File: config.mk
export PLATFORM = asap7
export DESIGN_NAME = tcam_lookup_ctrl_flat
export DESIGN_NICKNAME = d
export VERILOG_FILES = /design/src/rtl/tcam_pkg.sv /design/src/rtl/tcam_lookup_ctrl_if.sv /design/src/rtl/tcam_hit_enc.sv /design/src/rtl/tcam_lookup_ctrl.sv /design/src/flat_wrapper.sv
export SDC_FILE = /design/constraint.sdc
export NUM_CORES = 1
export LEC_CHECK = 0
export BUFFER_PORTS_ARGS = -buffer_cell BUFx3_ASAP7_75t_R
export CAP_MARGIN = 30
export CORE_ASPECT_RATIO = 2
export CORE_MARGIN = 2
export CORE_UTILIZATION = 45
export CORNER = WC
export DETAILED_ROUTE_END_ITERATION = 16
export MAX_ROUTING_LAYER = M5
export PLACE_DENSITY = 0.66
export SETUP_SLACK_MARGIN = 5.0
export SYNTH_ARGS = -nofsm -noshare
export SYNTH_HDL_FRONTEND = slang
export SYNTH_SLANG_ARGS = --single-unit
File: constraint.sdc
# times in ps, capacitances in fF
create_clock -name clk -period 648 [get_ports clk]
set_input_delay 64.8 -clock clk [delete_from_list [all_inputs] [get_ports clk]]
set_output_delay 64.8 -clock clk [all_outputs]
set_load 1 [all_outputs]
File: src/rtl/tcam_pkg.sv
// Shared types and constants for the TCAM lookup controller.
// A TCAM word packs the lookup key in the upper half and the destination ID
// in the lower half.
package tcam_pkg;

  localparam int ID_W       = 4;
  localparam int BITS       = 8;
  localparam int WORDS      = 16;
  localparam int ADDR_W     = 4;
  localparam int STARVE_MAX = 4;

  // Field positions inside a TCAM word
  localparam int KEY_LSB = ID_W;
  localparam int DST_LSB = 0;

  // Compare mask that enables the key field and ignores the destination field
  localparam logic [BITS-1:0] KEY_ONLY_MSKB = {{ID_W{1'b1}}, {ID_W{1'b0}}};

  typedef enum logic [2:0] {
    INIT_FLUSH,
    IDLE,
    WRITE,
    FLUSH,
    CMP,
    RD,
    RESP
  } state_t;

  // Build a TCAM word from its key and destination fields
  function automatic logic [BITS-1:0] pack_word(input logic [ID_W-1:0] key,
                                                input logic [ID_W-1:0] dst);
    logic [BITS-1:0] w;
    w = '0;
    w[KEY_LSB +: ID_W] = key;
    w[DST_LSB +: ID_W] = dst;
    return w;
  endfunction

endpackage

File: src/rtl/tcam_lookup_ctrl_if.sv
// Requester-side bus of the TCAM lookup controller: entry writes, flush
// requests, lookup requests and lookup results.
interface tcam_lookup_ctrl_if
  import tcam_pkg::*;
#(
  parameter int ID_W   = tcam_pkg::ID_W,
  parameter int BITS   = tcam_pkg::BITS,
  parameter int ADDR_W = tcam_pkg::ADDR_W
);

  logic              cfg_valid;
  logic              cfg_ready;
  logic [ADDR_W-1:0] cfg_addr;
  logic [ID_W-1:0]   cfg_key;
  logic [ID_W-1:0]   cfg_dst;
  logic [BITS-1:0]   cfg_mask;
  logic              flush_req;
  logic              lkp_valid;
  logic              lkp_ready;
  logic [ID_W-1:0]   lkp_id;
  logic              res_valid;
  logic              res_ready;
  logic              res_hit;
  logic [ID_W-1:0]   res_dst;
  logic [ADDR_W-1:0] res_addr;

  // Requester side
  modport master (
    output cfg_valid, cfg_addr, cfg_key, cfg_dst, cfg_mask, flush_req,
           lkp_valid, lkp_id, res_ready,
    input  cfg_ready, lkp_ready, res_valid, res_hit, res_dst, res_addr
  );

  // Controller side
  modport slave (
    input  cfg_valid, cfg_addr, cfg_key, cfg_dst, cfg_mask, flush_req,
           lkp_valid, lkp_id, res_ready,
    output cfg_ready, lkp_ready, res_valid, res_hit, res_dst, res_addr
  );

endinterface

File: src/rtl/tcam_hit_enc.sv
// Priority encoder for the TCAM match lines: the lowest-index set bit wins.
module tcam_hit_enc
  import tcam_pkg::*;
#(
  parameter int WORDS  = tcam_pkg::WORDS,
  parameter int ADDR_W = tcam_pkg::ADDR_W
) (
  input  logic [WORDS-1:0]  hitline,
  output logic [ADDR_W-1:0] hit_addr,
  output logic              hit_any
);

  logic [WORDS-1:0] first_hit;

  // A word is the winner when it matches and no lower word matches
  genvar gi;
  generate
    for (gi = 0; gi < WORDS; gi++) begin : g_first
      if (gi == 0) begin : g_lsb
        assign first_hit[gi] = hitline[gi];
      end else begin : g_upper
        assign first_hit[gi] = hitline[gi] & ~(|hitline[gi-1:0]);
      end
    end
  endgenerate

  // One-hot winner to binary address
  always_comb begin
    hit_addr = '0;
    for (int i = 0; i < WORDS; i++) begin
      if (first_hit[i]) begin
        hit_addr = hit_addr | ADDR_W'(i);
      end
    end
  end

  assign hit_any = |hitline;

endmodule

File: src/rtl/tcam_lookup_ctrl.sv
// TCAM lookup controller: arbitrates entry writes, table flushes and key
// lookups onto a single TCAM macro, tracks which entries are valid, and
// returns one result per lookup (hit flag, destination, matching entry).
module tcam_lookup_ctrl
  import tcam_pkg::*;
#(
  parameter int ID_W       = tcam_pkg::ID_W,
  parameter int BITS       = tcam_pkg::BITS,
  parameter int WORDS      = tcam_pkg::WORDS,
  parameter int ADDR_W     = tcam_pkg::ADDR_W,
  parameter int STARVE_MAX = tcam_pkg::STARVE_MAX
) (
  input  logic              clk,
  input  logic              rst,
  tcam_lookup_ctrl_if.slave bus,
  output logic [ADDR_W:0]   entry_cnt,
  output logic              table_full,
  output logic              tcam_cs,
  output logic              tcam_flush,
  output logic              tcam_wr,
  output logic              tcam_cmp,
  output logic              tcam_rd,
  output logic              tcam_vbe,
  output logic              tcam_vbi,
  output logic              tcam_dcs,
  output logic [BITS-1:0]   tcam_di,
  output logic [BITS-1:0]   tcam_mskb,
  output logic [ADDR_W-1:0] tcam_a,
  output logic              tcam_cbe,
  input  logic [BITS-1:0]   tcam_do,
  input  logic              tcam_hit,
  input  logic [WORDS-1:0]  tcam_hitline
);

  localparam int STV_W = $clog2(STARVE_MAX + 1);
  localparam logic [STV_W-1:0]  STV_MAX = STV_W'(STARVE_MAX);
  localparam logic [ADDR_W:0]   CNT_ONE = (ADDR_W + 1)'(1);

  state_t            state_reg;
  logic              cmp_eval_reg;   // second CMP cycle: macro match result is valid
  logic [STV_W-1:0]  starve_reg;
  logic              flush_pend_reg;
  logic [WORDS-1:0]  valid_reg;
  logic [ADDR_W:0]   cnt_reg;
  logic [ADDR_W-1:0] wr_addr_reg;
  logic [ID_W-1:0]   wr_key_reg;
  logic [ID_W-1:0]   wr_dst_reg;
  logic [BITS-1:0]   wr_mask_reg;
  logic [ID_W-1:0]   lkp_id_reg;
  logic              res_valid_reg;
  logic              res_hit_reg;
  logic [ID_W-1:0]   res_dst_reg;
  logic [ADDR_W-1:0] res_addr_reg;

  logic              grant_flush;
  logic              grant_wr;
  logic              grant_lkp;
  logic [ADDR_W-1:0] enc_addr;
  logic              unused_enc_any;
  logic              unused_do_key;

  tcam_hit_enc #(
    .WORDS  (WORDS),
    .ADDR_W (ADDR_W)
  ) u_hit_enc (
    .hitline  (tcam_hitline),
    .hit_addr (enc_addr),
    .hit_any  (unused_enc_any)
  );

  // The key half of the read word is not needed; only the destination is returned
  assign unused_do_key = ^tcam_do[KEY_LSB +: ID_W];

  // IDLE arbitration: flush first, then write, unless a waiting lookup has been starved
  always_comb begin
    grant_flush = 1'b0;
    grant_wr    = 1'b0;
    grant_lkp   = 1'b0;
    if (!rst && state_reg == IDLE) begin
      if (flush_pend_reg || bus.flush_req) begin
        grant_flush = 1'b1;
      end else if (bus.cfg_valid && !(bus.lkp_valid && starve_reg == STV_MAX)) begin
        grant_wr = 1'b1;
      end else if (bus.lkp_valid) begin
        grant_lkp = 1'b1;
      end
    end
  end

  assign bus.cfg_ready = grant_wr;
  assign bus.lkp_ready = grant_lkp;

  // Main sequencer: state, entry bookkeeping, request capture and result registers
  always_ff @(posedge clk) begin
    if (rst) begin
      state_reg      <= INIT_FLUSH;
      cmp_eval_reg   <= 1'b0;
      starve_reg     <= '0;
      flush_pend_reg <= 1'b0;
      valid_reg      <= '0;
      cnt_reg        <= '0;
      wr_addr_reg    <= '0;
      wr_key_reg     <= '0;
      wr_dst_reg     <= '0;
      wr_mask_reg    <= '0;
      lkp_id_reg     <= '0;
      res_valid_reg  <= 1'b0;
      res_hit_reg    <= 1'b0;
      res_dst_reg    <= '0;
      res_addr_reg   <= '0;
    end else begin
      // Pulses are remembered until a flush cycle consumes them
      if (bus.flush_req) begin
        flush_pend_reg <= 1'b1;
      end
      case (state_reg)
        INIT_FLUSH, FLUSH: begin
          valid_reg      <= '0;
          cnt_reg        <= '0;
          flush_pend_reg <= 1'b0;
          starve_reg     <= '0;
          state_reg      <= IDLE;
        end
        IDLE: begin
          if (grant_flush) begin
            state_reg <= FLUSH;
          end else if (grant_wr) begin
            wr_addr_reg <= bus.cfg_addr;
            wr_key_reg  <= bus.cfg_key;
            wr_dst_reg  <= bus.cfg_dst;
            wr_mask_reg <= bus.cfg_mask;
            if (bus.lkp_valid && starve_reg != STV_MAX) begin
              starve_reg <= starve_reg + STV_W'(1);
            end
            state_reg <= WRITE;
          end else if (grant_lkp) begin
            lkp_id_reg   <= bus.lkp_id;
            starve_reg   <= '0;
            cmp_eval_reg <= 1'b0;
            state_reg    <= CMP;
          end
        end
        WRITE: begin
          valid_reg[wr_addr_reg] <= 1'b1;
          if (!valid_reg[wr_addr_reg]) begin
            cnt_reg <= cnt_reg + CNT_ONE;
          end
          state_reg <= IDLE;
        end
        CMP: begin
          if (!cmp_eval_reg) begin
            cmp_eval_reg <= 1'b1;
          end else begin
            cmp_eval_reg <= 1'b0;
            if (tcam_hit) begin
              res_addr_reg <= enc_addr;
              state_reg    <= RD;
            end else begin
              res_hit_reg   <= 1'b0;
              res_dst_reg   <= '0;
              res_addr_reg  <= '0;
              res_valid_reg <= 1'b1;
              state_reg     <= RESP;
            end
          end
        end
        RD: begin
          res_dst_reg   <= tcam_do[DST_LSB +: ID_W];
          res_hit_reg   <= 1'b1;
          res_valid_reg <= 1'b1;
          state_reg     <= RESP;
        end
        RESP: begin
          if (bus.res_ready) begin
            res_valid_reg <= 1'b0;
            state_reg     <= IDLE;
          end
        end
        default: state_reg <= INIT_FLUSH;
      endcase
    end
  end

  // Macro strobes follow the current state; everything is quiet while in reset
  always_comb begin
    tcam_cs    = 1'b0;
    tcam_flush = 1'b0;
    tcam_wr    = 1'b0;
    tcam_cmp   = 1'b0;
    tcam_rd    = 1'b0;
    tcam_vbe   = 1'b0;
    tcam_vbi   = 1'b0;
    tcam_cbe   = 1'b0;
    tcam_a     = '0;
    tcam_di    = '0;
    tcam_mskb  = '0;
    if (!rst) begin
      case (state_reg)
        INIT_FLUSH, FLUSH: begin
          tcam_cs    = 1'b1;
          tcam_flush = 1'b1;
        end
        WRITE: begin
          tcam_cs   = 1'b1;
          tcam_wr   = 1'b1;
          tcam_vbe  = 1'b1;
          tcam_vbi  = 1'b1;
          tcam_cbe  = 1'b1;
          tcam_a    = wr_addr_reg;
          tcam_di   = pack_word(wr_key_reg, wr_dst_reg);
          tcam_mskb = wr_mask_reg;
        end
        CMP: begin
          if (!cmp_eval_reg) begin
            tcam_cs   = 1'b1;
            tcam_cmp  = 1'b1;
            tcam_di   = pack_word(lkp_id_reg, {ID_W{1'b0}});
            tcam_mskb = KEY_ONLY_MSKB;
          end
        end
        RD: begin
          tcam_cs = 1'b1;
          tcam_rd = 1'b1;
          tcam_a  = res_addr_reg;
        end
        default: ;
      endcase
    end
  end

  assign tcam_dcs     = 1'b0;
  assign entry_cnt    = cnt_reg;
  assign table_full   = (cnt_reg == (ADDR_W + 1)'(WORDS));
  assign bus.res_valid = res_valid_reg;
  assign bus.res_hit   = res_hit_reg;
  assign bus.res_dst   = res_dst_reg;
  assign bus.res_addr  = res_addr_reg;

endmodule

File: src/flat_wrapper.sv
// flat-port wrapper written by rule: the top's interface ports become plain ports
module tcam_lookup_ctrl_flat import tcam_pkg::*;
#(
  parameter int ID_W       = tcam_pkg::ID_W,
  parameter int BITS       = tcam_pkg::BITS,
  parameter int WORDS      = tcam_pkg::WORDS,
  parameter int ADDR_W     = tcam_pkg::ADDR_W,
  parameter int STARVE_MAX = tcam_pkg::STARVE_MAX
)
  (clk, rst, entry_cnt, table_full, tcam_cs, tcam_flush, tcam_wr, tcam_cmp, tcam_rd, tcam_vbe, tcam_vbi, tcam_dcs, tcam_di, tcam_mskb, tcam_a, tcam_cbe, tcam_do, tcam_hit, tcam_hitline, bus_cfg_valid, bus_cfg_addr, bus_cfg_key, bus_cfg_dst, bus_cfg_mask, bus_flush_req, bus_lkp_valid, bus_lkp_id, bus_res_ready, bus_cfg_ready, bus_lkp_ready, bus_res_valid, bus_res_hit, bus_res_dst, bus_res_addr);
  tcam_lookup_ctrl_if #(.ID_W(ID_W), .BITS(BITS), .ADDR_W(ADDR_W)) bus_i ();
  input  logic clk;
  input  logic rst;
  output logic [ADDR_W:0] entry_cnt;
  output logic table_full;
  output logic tcam_cs;
  output logic tcam_flush;
  output logic tcam_wr;
  output logic tcam_cmp;
  output logic tcam_rd;
  output logic tcam_vbe;
  output logic tcam_vbi;
  output logic tcam_dcs;
  output logic [BITS-1:0] tcam_di;
  output logic [BITS-1:0] tcam_mskb;
  output logic [ADDR_W-1:0] tcam_a;
  output logic tcam_cbe;
  input  logic [BITS-1:0] tcam_do;
  input  logic tcam_hit;
  input  logic [WORDS-1:0] tcam_hitline;
  input wire logic [$bits(bus_i.cfg_valid)-1:0] bus_cfg_valid;
  input wire logic [$bits(bus_i.cfg_addr)-1:0] bus_cfg_addr;
  input wire logic [$bits(bus_i.cfg_key)-1:0] bus_cfg_key;
  input wire logic [$bits(bus_i.cfg_dst)-1:0] bus_cfg_dst;
  input wire logic [$bits(bus_i.cfg_mask)-1:0] bus_cfg_mask;
  input wire logic [$bits(bus_i.flush_req)-1:0] bus_flush_req;
  input wire logic [$bits(bus_i.lkp_valid)-1:0] bus_lkp_valid;
  input wire logic [$bits(bus_i.lkp_id)-1:0] bus_lkp_id;
  input wire logic [$bits(bus_i.res_ready)-1:0] bus_res_ready;
  output wire logic [$bits(bus_i.cfg_ready)-1:0] bus_cfg_ready;
  output wire logic [$bits(bus_i.lkp_ready)-1:0] bus_lkp_ready;
  output wire logic [$bits(bus_i.res_valid)-1:0] bus_res_valid;
  output wire logic [$bits(bus_i.res_hit)-1:0] bus_res_hit;
  output wire logic [$bits(bus_i.res_dst)-1:0] bus_res_dst;
  output wire logic [$bits(bus_i.res_addr)-1:0] bus_res_addr;
  assign bus_i.cfg_valid = bus_cfg_valid;
  assign bus_i.cfg_addr = bus_cfg_addr;
  assign bus_i.cfg_key = bus_cfg_key;
  assign bus_i.cfg_dst = bus_cfg_dst;
  assign bus_i.cfg_mask = bus_cfg_mask;
  assign bus_i.flush_req = bus_flush_req;
  assign bus_i.lkp_valid = bus_lkp_valid;
  assign bus_i.lkp_id = bus_lkp_id;
  assign bus_i.res_ready = bus_res_ready;
  assign bus_cfg_ready = bus_i.cfg_ready;
  assign bus_lkp_ready = bus_i.lkp_ready;
  assign bus_res_valid = bus_i.res_valid;
  assign bus_res_hit = bus_i.res_hit;
  assign bus_res_dst = bus_i.res_dst;
  assign bus_res_addr = bus_i.res_addr;
  tcam_lookup_ctrl #(.ID_W(ID_W), .BITS(BITS), .WORDS(WORDS), .ADDR_W(ADDR_W), .STARVE_MAX(STARVE_MAX)) u_core (.clk(clk), .rst(rst), .bus(bus_i), .entry_cnt(entry_cnt), .table_full(table_full), .tcam_cs(tcam_cs), .tcam_flush(tcam_flush), .tcam_wr(tcam_wr), .tcam_cmp(tcam_cmp), .tcam_rd(tcam_rd), .tcam_vbe(tcam_vbe), .tcam_vbi(tcam_vbi), .tcam_dcs(tcam_dcs), .tcam_di(tcam_di), .tcam_mskb(tcam_mskb), .tcam_a(tcam_a), .tcam_cbe(tcam_cbe), .tcam_do(tcam_do), .tcam_hit(tcam_hit), .tcam_hitline(tcam_hitline));
endmodule
# [Yosys cells after proc, flatten, opt, wreduce, memory -nomap -nowiden]
# Index checks and enable logic that the tools add are counted.
[classes] addsub=2 order_cmp=2 eq_ne=19 n_mux=77 bitwise_logic=33 n_reduce_logical=41
[ops] op="4-bit 2-to-1 mux" count=12
[ops] op="3-bit 2-to-1 mux" count=13
[ops] op="8-bit 2-to-1 mux" count=4
[ops] op="16-bit one-hot mux with 2 select lines" count=1
[ops] op="8-bit one-hot mux with 2 select lines" count=2
[ops] op="1-bit 2-to-1 mux" count=30
[ops] op="1-bit inverter" count=17
[ops] op="16-bit bitwise OR" count=1
[ops] op="4-bit one-hot mux with 2 select lines" count=2
[ops] op="4-bit AND reduction" count=4
[ops] op="1-bit bitwise AND" count=15
[ops] op="3-bit one-hot mux with 5 select lines" count=1
[ops] op="15-bit OR reduction" count=1
[ops] op="14-bit OR reduction" count=1
[ops] op="13-bit OR reduction" count=1
[ops] op="3-bit == test (second input constant)" count=4
[ops] op="2-bit != test (second input constant)" count=6
[ops] op="12-bit OR reduction" count=1
[ops] op="11-bit OR reduction" count=1
[ops] op="5-bit one-hot mux with 2 select lines" count=1
[ops] op="10-bit OR reduction" count=1
[ops] op="3-bit != test (second input constant)" count=3
[ops] op="3-bit AND reduction" count=3
[ops] op="3-bit OR reduction" count=3
[ops] op="30 further kinds" count=46
[totals] regBits=63 inputBits=55 out_inout_bits=47 wordCells=189

# [Depth between registers and ports, before layout]
# Gate-level depths: netlist of run 1.
[depth] ltp_word=18 ltp_mapped=10 depth_no_buf=7

# [By module]
# Synthesis of run 1 repeated with hierarchy kept, for this count alone.
[unflattened] cells_unflattened=431 hier_area_um2=53.479
[by_module_without_submodules] module="tcam_lookup_ctrl" n_inst=1 cells_per_inst=396 area_per_inst_um2=50.082 seq_area_each_um2=18.371
[by_module_without_submodules] module="tcam_hit_enc" n_inst=1 cells_per_inst=35 area_per_inst_um2=3.397 seq_area_each_um2=0.000

# [Worst setup path before layout of run 1]
# No wires, ideal clock.
[synth_timing] path_type="flip-flop to flip-flop" from="reg u_core.state_reg[2]" to="reg u_core.wr_key_reg[0]" setup_ps=27.6 t_arrival_ps=446.7 required_ps=620.4 slack_ps=173.7 path_stages_with_launch=9 n_path_buf=3 synth_period_minus_slack_ps=474.3 cell_sequence="DFFHQNx1 -> INVx1 -> OR4x1 -> OR3x1 -> BUFx3 -> BUFx2 -> NAND2x1 -> OA211x2 -> BUFx2"
[synth_between] elab_chain_cells=5 elab_cells_between_ends=6 classes_between="eq/ne (1); mux (2); bitwise (1); reduce/logical (2)"
[synth_lines] element="from (decl)" line="tcam_lookup_ctrl.sv:39" rtl="state_t state_reg;"
[synth_lines] element="from (signal assigned)" line="tcam_lookup_ctrl.sv:96" rtl="state_reg <= INIT_FLUSH;"
[synth_lines] element="from (signal assigned)" line="tcam_lookup_ctrl.sv:122" rtl="state_reg <= IDLE;"
[synth_lines] element="from (signal assigned)" line="tcam_lookup_ctrl.sv:126" rtl="state_reg <= FLUSH;"
[synth_lines] element="3-bit by 1-bit == test with 1-bit output (*)" line="tcam_lookup_ctrl.sv:79, tcam_lookup_ctrl.sv:116"
[synth_lines] element="1-bit logical AND" line="tcam_lookup_ctrl.sv:79" rtl="if (!rst && state_reg == IDLE) begin"
[synth_lines] element="1-bit 2-to-1 mux" line="tcam_lookup_ctrl.sv:79"
[synth_lines] element="1-bit inverter (no source line)"
[synth_lines] element="3-bit AND reduction (no source line) (*)"
[synth_lines] element="to (signal assigned)" line="tcam_lookup_ctrl.sv:129" rtl="wr_key_reg <= bus.cfg_key;"
[synth_lines] element="to (decl)" line="tcam_lookup_ctrl.sv:46" rtl="logic [ID_W-1:0] wr_key_reg;"
# Mark *: on every way between the ends. The rest lies on a longest branch, timed or not.
# A chain may end at the register's enable or synchronous reset.

# [Worst setup path after layout of run 1]
[layout_timing] from="reg u_core.state_reg[1]" to="out tcam_di[7]"
[layout_between] elab_chain_cells=3 elab_cells_between_ends=4 classes_between="eq/ne (2); mux (2)"
[layout_lines] element="3-bit == test or 3-bit by 2-bit == test with 1-bit output (tied branches)" line="tcam_lookup_ctrl.sv:198" rtl="case (state_reg)"
[layout_lines] element="8-bit one-hot mux with 2 select lines (*)" line="tcam_lookup_ctrl.sv:198"
[layout_lines] element="8-bit 2-to-1 mux (*)" line="tcam_lookup_ctrl.sv:197" rtl="if (!rst) begin"
[layout_lines] element="to (decl)" line="flat_wrapper.sv:24" rtl="output logic [BITS-1:0] tcam_di;"
# Marked as above.

==> results of run 1 <==
==> synthesized netlist by cell type, types with 2 or more instances <==
master    count
BUFx3         2
BUFx2        57
BUFx12f       2
AND5x1        2
AND4x1        2
OA21x2        7
NOR2x1       22
OAI21x1      10
OR3x1        18
AOI21x1       4
BUFx6f        2
OAI22x1      22
INVx1        49
AOI211x1      2
AO22x1        4
OR4x1         7
OA211x2      39
AND2x2       23
AO221x1       2
AO21x1       19
OR2x2        15
DFFHQNx1     63
NAND2x1      39
AND3x1       10
INVx2         3
AO32x1       10
==> per-layer routing <==
| metal | track usage, % | wire, microns | up-vias |
|---|---|---|---|
| M1 | - | - | 1584 |
| M2 | 10.7 | 378 | 2047 |
| M3 | 13.9 | 616 | 191 |
| M4 | 2.76 | 92 | 75 |
| M5 | 4.38 | 120 | 0 |
| M6 | - | 0 | 0 |
| M7 | - | 0 | - |
==> worst register-to-register path, stage delays in order, from the launching register on <==
cell and delay, ps:
DFFHQNx1 155, INVx1 94, OAI21x1 28, AO221x1 51
OR4x1 98, AO32x1 74, AO32x1 47
==> cells by family (layout without fill, tap and decap cells) <==
logic type | count (synthesis) | count (layout)
AOI/OAI and AO/OA | 121 | 121
buffers and inverters | 115 | 174
other | 1 | 1
and+or+nand+nor | 140 | 140
DFF | 63 | 63
==> final cells by class <==
type / instances / area [sq um] / share of cell area, %
tap: 112 / 3.27 / 5.26
timing repair buffer: 106 / 9.17 / 14.8
tie: 1 / 0.0437 / 0.0704
clock inverter: 1 / 0.0729 / 0.117
sequential: 63 / 18.4 / 29.6
multi-input combinational: 261 / 27.1 / 43.6
clock buffer: 15 / 1.75 / 2.82
inverter: 52 / 2.33 / 3.76
==> layout by cell type, fill, tap and decap left out, types with 2 or more instances in the layout <==
master    synthesis  layout
AND2x2           23      23
AND3x1           10      10
AND4x1            2       2
AND5x1            2       2
AO21x1           19      19
AO221x1           2       2
AO22x1            4       4
AO32x1           10      10
AOI211x1          2       2
AOI21x1           4       4
BUFx10            0       2
BUFx2            57       8
BUFx3             2      99
BUFx4             0       9
BUFx4f            0       3
DFFHQNx1         63      63
INVx1            49      48
INVx2             3       4
NAND2x1          39      39
NOR2x1           22      22
OA211x2          39      39
OA21x2            7       7
OAI21x1          10      10
OAI22x1          22      22
OR2x2            15      15
OR3x1            18      18
OR4x1             7       7
==> per-stage QoR <==
step | worst slack [ps] | hold slack (ps)
after CTS | 40.6 | 0.707
after global placement | 114 | 95.1
final | 44.8 | 12.4
after detailed placement | 107 | 95.7
after floorplan | 174 | 78.5
after global routing | 16.5 | 7.86
==> power by group <==
part / switching [uW] / internal (uW) / total (uW)
sequential: 8.77 / 105 / 113
combinational: 55.3 / 44.4 / 100
clock: 31.9 / 37.8 / 69.6
==> final timing paths <==
path                            to  slack (ps)  cells after the start             startpoint
min reg2reg  u_core.bus.res_dst[0]          96                      2  u_core.bus.res_dst[0]
min            u_core.state_reg[0]          12                      2                    rst
max                     tcam_di[7]          45                      6    u_core.state_reg[1]
max reg2reg    u_core.entry_cnt[3]          99                      6  u_core.wr_addr_reg[1]
==> results.py, run 1 <==
metrics = {
    "power": {
        "power_density_nw_per_um2": 4570,
        "peakVddDrop_mv": 1.23,
        "power_uw": 283,
        "p_leak_uw": 0.874,
    },
    "synthesis": {
        "syn_nets": 495,
        "synth-main-ff-cell": "DFFHQNx1",
        "synthAdderAreaFrac_pct": 0,
        "syn_area_sq_um": 53.0,
        "synth-simple-area-share_pct": 23.7,
        "yosys_warnings": 1,
        "ys_async_sr_fraction_pct": 0,
        "synth_compound_area_share_pct": 27.5,
        "synth.area.top_cells": "DFFHQNx1 35%, OA211x2 8.6%, BUFx2 7.8%",
        "ys_types": 31,
        "synth_xor_area_share_pct": 0,
        "synth_comb_area_leader": "compound AO/OA/AOI/OAI gates",
        "yosysTopAreaCellShare_pct": 34.7,
        "ys_ff_latch": 63,
        "netlist_instances": 440,
        "yosysSeqAreaShare_pct": 34.7,
        "synth.avg_cell_area_sq_um": 0.120,
        "synth_top_cell_by_area": "DFFHQNx1",
    },
    "critical_path": {
        "path_max_fanout": 11,
        "cp_slowest_cell": "DFFHQNx1",
        "worstPathArrival_ps": 538,
        "cp_common_cell": "BUFx3",
        "critical-path-top-delay-family": "buffers and inverters",
        "path_cells": "INVx1 -> AND3x1 -> NAND2x1 -> BUFx3 -> OAI22x1 -> BUFx3",
        "max_stage_delay_ps": 118,
        "worst_setup_path_end_kind": "primary output",
        "required_ps": 583,
        "critPathKind": "reg -> out",
        "startpoint_type": "flip-flop",
        "path_buf_inv": 3,
    },
    "final_layout": {
        "area_growth_pct": 17.2,
        "fin_cells": 611,
        "antennaDiodeCount": 0,
        "design_area_sq_um": 62.1,
        "utilization_pct": 53.9,
        "layout-drive-gt1-share_pct": 42.5,
        "largest_register_ffs": 16,
        "nNetsFinal": 549,
        "n_fill_cell": 686,
    },
    "clocking": {
        "cts_buffers": 9,
        "clkTransAtPathRegs_ps": 31,
        "clock-sinks": 63,
        "cts_setup_buffers": 0,
        "root_buffer": "BUFx4",
        "cts_resized": 0,
        "clock_latency_ps": 90,
        "cts.path.max_buffers": 2,
        "cts_tree": "built",
        "cts_hold_buf": 0,
        "htree_levels": 3,
    },
    "global_route": {
        "overflow": 0,
        "track_usage_pct": 8.47,
        "grt_max_degree": 62,
        "grt_pass1_vias": 3845,
        "grt_pass1_wl_mm": 1.86,
    },
    "timing": {
        "slew_headroom_pct": 34.7,
        "rsz0062_at_grt": "no",
        "drv_slew": 0,
        "final-setup-viol-count": 0,
        "tightest_slew_ps": 209,
        "fin_crit_ps": 603,
        "clock.fmax_mhz": 1660,
        "setup_tns_ps": 0,
        "skew_ps": 6.11,
        "period_share_pct": 93.1,
        "hold_viol": 0,
    },
    "drt": {
        "dr.pass1.iters": 3,
        "drt_iter0_drc": 90,
        "route.detailed.drc": 0,
        "routed_via_density": 6.38,
        "vias": 3897,
        "ant_nets": 0,
        "wl_mm": 1.21,
        "avgRoutedWirePerCell_microns": 1.97,
    },
    "die": {
        "initial_core_util_pct": 46.0,
        "pin_count": 102,
        "fp.dieW_microns": 11.7,
        "die-area_sq_um": 226,
        "core_area_sq_um": 115,
        "die_y_microns": 19.3,
        "fp-row-count": 56,
    },
    "worst_hold_path": {
        "hold_path_class": "in -> reg",
    },
    "run": {
        "cap_violations": 0,
    },
    "outcome": {
        "status": "finished, final reports clean",
    },
    "place": {
        "placed_area_sq_um": 60.0,
        "dp_cells": 591,
        "io_buffers": 96,
        "gp_congestion": 0.648,
        "dpl.hpwl_microns": 969,
    },
}
Power figures use the tool's default switching activity.
==> run 2, diff against run 1 <==
- ABC_AREA: unset -> 1
- PLACE_DENSITY: 0.66 -> 0.65
==> run 2 against run 1 <==
Compared with the run above: combinational power rose by 31%; sequential cell count unchanged; non-clock buffer count unchanged; routed wire length grew 13%; via count up 14%; worst setup slack worse by 0.22 ps; synthesized cell count is 19% higher; power is 9.8% higher; clock power is 7.2% lower; clock skew shrank 0.77 ps; critical endpoint is now tcam_a[1].
==> results.py, run 2 <==
metrics = {
    "clocking": {
        "cts_resized": 0,
        "cts_buffers": 9,
        "root_buffer": "BUFx4",
        "htree_levels": 3,
        "clock_latency_ps": 89,
        "cts.path.max_buffers": 2,
        "clkTransAtPathRegs_ps": 30,
        "cts_tree": "built",
        "clock-sinks": 63,
    },
    "synthesis": {
        "synth-main-ff-cell": "DFFHQNx1",
        "syn_nets": 578,
        "synth_commonest_cells": "99 x INVx1, 63 x DFFHQNx1, 51 x AO21x1, 50 x NOR2x1, 40 x NAND2x1",
        "synth_most_common_cell": "INVx1",
        "synth.avg_cell_area_sq_um": 0.110,
        "syn_area_sq_um": 57.7,
        "yosys_warnings": 1,
        "synth_top_cell_by_area": "DFFHQNx1",
        "yosysTopAreaCellShare_pct": 31.8,
        "synth.area.top_cells": "DFFHQNx1 32%, AO21x1 7.7%, NOR2x1 7.6%",
        "yosysSeqAreaShare_pct": 31.8,
        "ys_types": 31,
        "ys_async_sr_fraction_pct": 0,
        "ys_ff_latch": 63,
        "netlist_instances": 523,
    },
    "drt": {
        "ant_nets": 0,
        "drt_iter0_drc": 80,
        "wl_mm": 1.36,
        "vias": 4442,
        "dr.pass1.iters": 2,
        "avgRoutedWirePerCell_microns": 1.88,
        "routed_via_density": 6.16,
        "route.detailed.drc": 0,
    },
    "final_layout": {
        "nNetsFinal": 655,
        "largest_register_ffs": 16,
        "area_growth_pct": 19.4,
        "most-common-layout-cells": "98 x INVx1, 97 x BUFx3, 63 x DFFHQNx1, 51 x AO21x1, 50 x NOR2x1",
        "utilization_pct": 55.4,
        "layout_commonest_cell": "INVx1",
        "antennaDiodeCount": 0,
        "layout-drive-gt1-share_pct": 31.6,
    },
    "critical_path": {
        "worstPathArrival_ps": 539,
        "r2r-start": "u_core.state_reg[0]",
        "timing.rr.end": "u_core.starve_reg[0]",
        "r2r_slack_ps": 119,
        "critPathKind": "reg -> out",
        "required_ps": 583,
        "worst_setup_path_end_kind": "primary output",
        "reg2reg_depth": 9,
        "path_max_fanout": 20,
        "startpoint_type": "flip-flop",
    },
    "timing": {
        "tightest_slew_ps": 212,
        "drv_slew": 0,
        "skew_ps": 5.34,
        "setup_tns_ps": 0,
        "period_share_pct": 93.1,
        "slew_headroom_pct": 33.7,
        "rsz0062_at_grt": "no",
        "clock.fmax_mhz": 1660,
        "fin_crit_ps": 603,
        "final-setup-viol-count": 0,
        "hold_viol": 0,
    },
    "run": {
        "cap_violations": 0,
    },
    "power": {
        "peakVddDrop_mv": 1.20,
        "power_density_nw_per_um2": 4520,
        "p_leak_uw": 0.943,
    },
    "global_route": {
        "overflow": 0,
        "grt_pass1_vias": 4379,
        "grt_max_degree": 30,
        "track_usage_pct": 8.88,
        "grt_pass1_wl_mm": 2.11,
    },
    "die": {
        "fp.dieW_microns": 12.0,
        "fp-row-count": 58,
        "die_y_microns": 20.0,
        "die-area_sq_um": 240,
        "core_area_sq_um": 124,
        "initial_core_util_pct": 46.4,
        "pin_count": 102,
    },
    "outcome": {
        "status": "finished, final reports clean",
    },
    "place": {
        "dpl.hpwl_mm": 1.09,
        "gp_congestion": 0.634,
        "io_buffers": 96,
    },
    "worst_hold_path": {
        "worstHoldEndpoint": "u_core.state_reg[1]",
        "hold_path_class": "in -> reg",
        "holdPathStages": 3,
        "min_from": "bus_res_ready",
    },
}
-- run 2: cell families after synthesis --
family | synth area share, %
buffers and inverters | 13.0
DFF | 31.8
xor gates and xnor gates | 0.278
AOI/OAI and AO/OA | 30.4
other | 0.0758
and+or+nand+nor | 24.5
-- run 2: metal layers --
layer	routed length [microns]	part of all wire, %	up-vias	track usage [%]
M1	-	-	1824	-
M4	116	8.5	81	3.24
M7	0	0	-	-
M6	0	0	0	-
M3	745	55	206	15.8
M5	102	7.5	0	3.49
M2	393	29	2331	10.5
-- run 2: through the flow --
| stage | setup slack (ps) | hold WS, ps | instance area (sq um) | instances | total power [uW] |
|---|---|---|---|---|---|
| floorplan | 204 | 75.6 | 57.7 | 523 | 223 |
| global placement | 127 | 77.7 | 67.0 | 701 | 250 |
| detailed placement | 120 | 80.0 | 67.0 | 701 | 250 |
| CTS | 40.2 | 11.5 | 68.9 | 721 | 313 |
| global route | 13.9 | 10.3 | 68.9 | 721 | 324 |
| finish | 44.6 | 16.0 | 68.9 | 721 | 311 |
-- run 2: worst max-delay path by stage --
stage                         startpoint                    to  slack (ps)  cells past startpoint
floorplan           u_core.starve_reg[0]  u_core.starve_reg[0]         204                      8
global placement     u_core.state_reg[0]  u_core.starve_reg[0]         127                      9
detailed placement   u_core.state_reg[0]  u_core.starve_reg[0]         120                      9
CTS                  u_core.state_reg[0]             tcam_a[1]          40                      7
global route         u_core.state_reg[0]             tcam_a[0]          14                      7
finish               u_core.state_reg[0]             tcam_a[1]          45                      7
-- run 2: power by group --
| group | internal, uW | leakage (uW) | switching [uW] |
|---|---|---|---|
| Clock | 32.2 | 0.0269 | 32.4 |
| Combinational | 50.9 | 0.755 | 78.8 |
| Sequential | 107 | 0.161 | 9.19 |
-- run 2: final cells by class --
type | instances | area, sq um
inverter | 101 | 4.49
tap | 116 | 3.38
timing repair buffer | 106 | 9.14
multi-input combinational | 318 | 31.8
fill | 749 | 55.4
tie | 1 | 0.0437
clock buffer | 14 | 1.50
clock inverter | 2 | 0.146
sequential | 63 | 18.4
-- run 2: timing repair --
item / in CTS / in global routing
setup buffers: 0 / 0
hold buffers: 4 / 0
hold endpoints to repair: 4 / 0
-- run 2: critical path, cell delays in order (launching register included) --
cell      delay, ps
DFFHQNx1        112
INVx2            40
NOR2x1           42
NAND2x1          47
NOR2x1           37
BUFx2            72
AO32x1           66
BUFx3            32
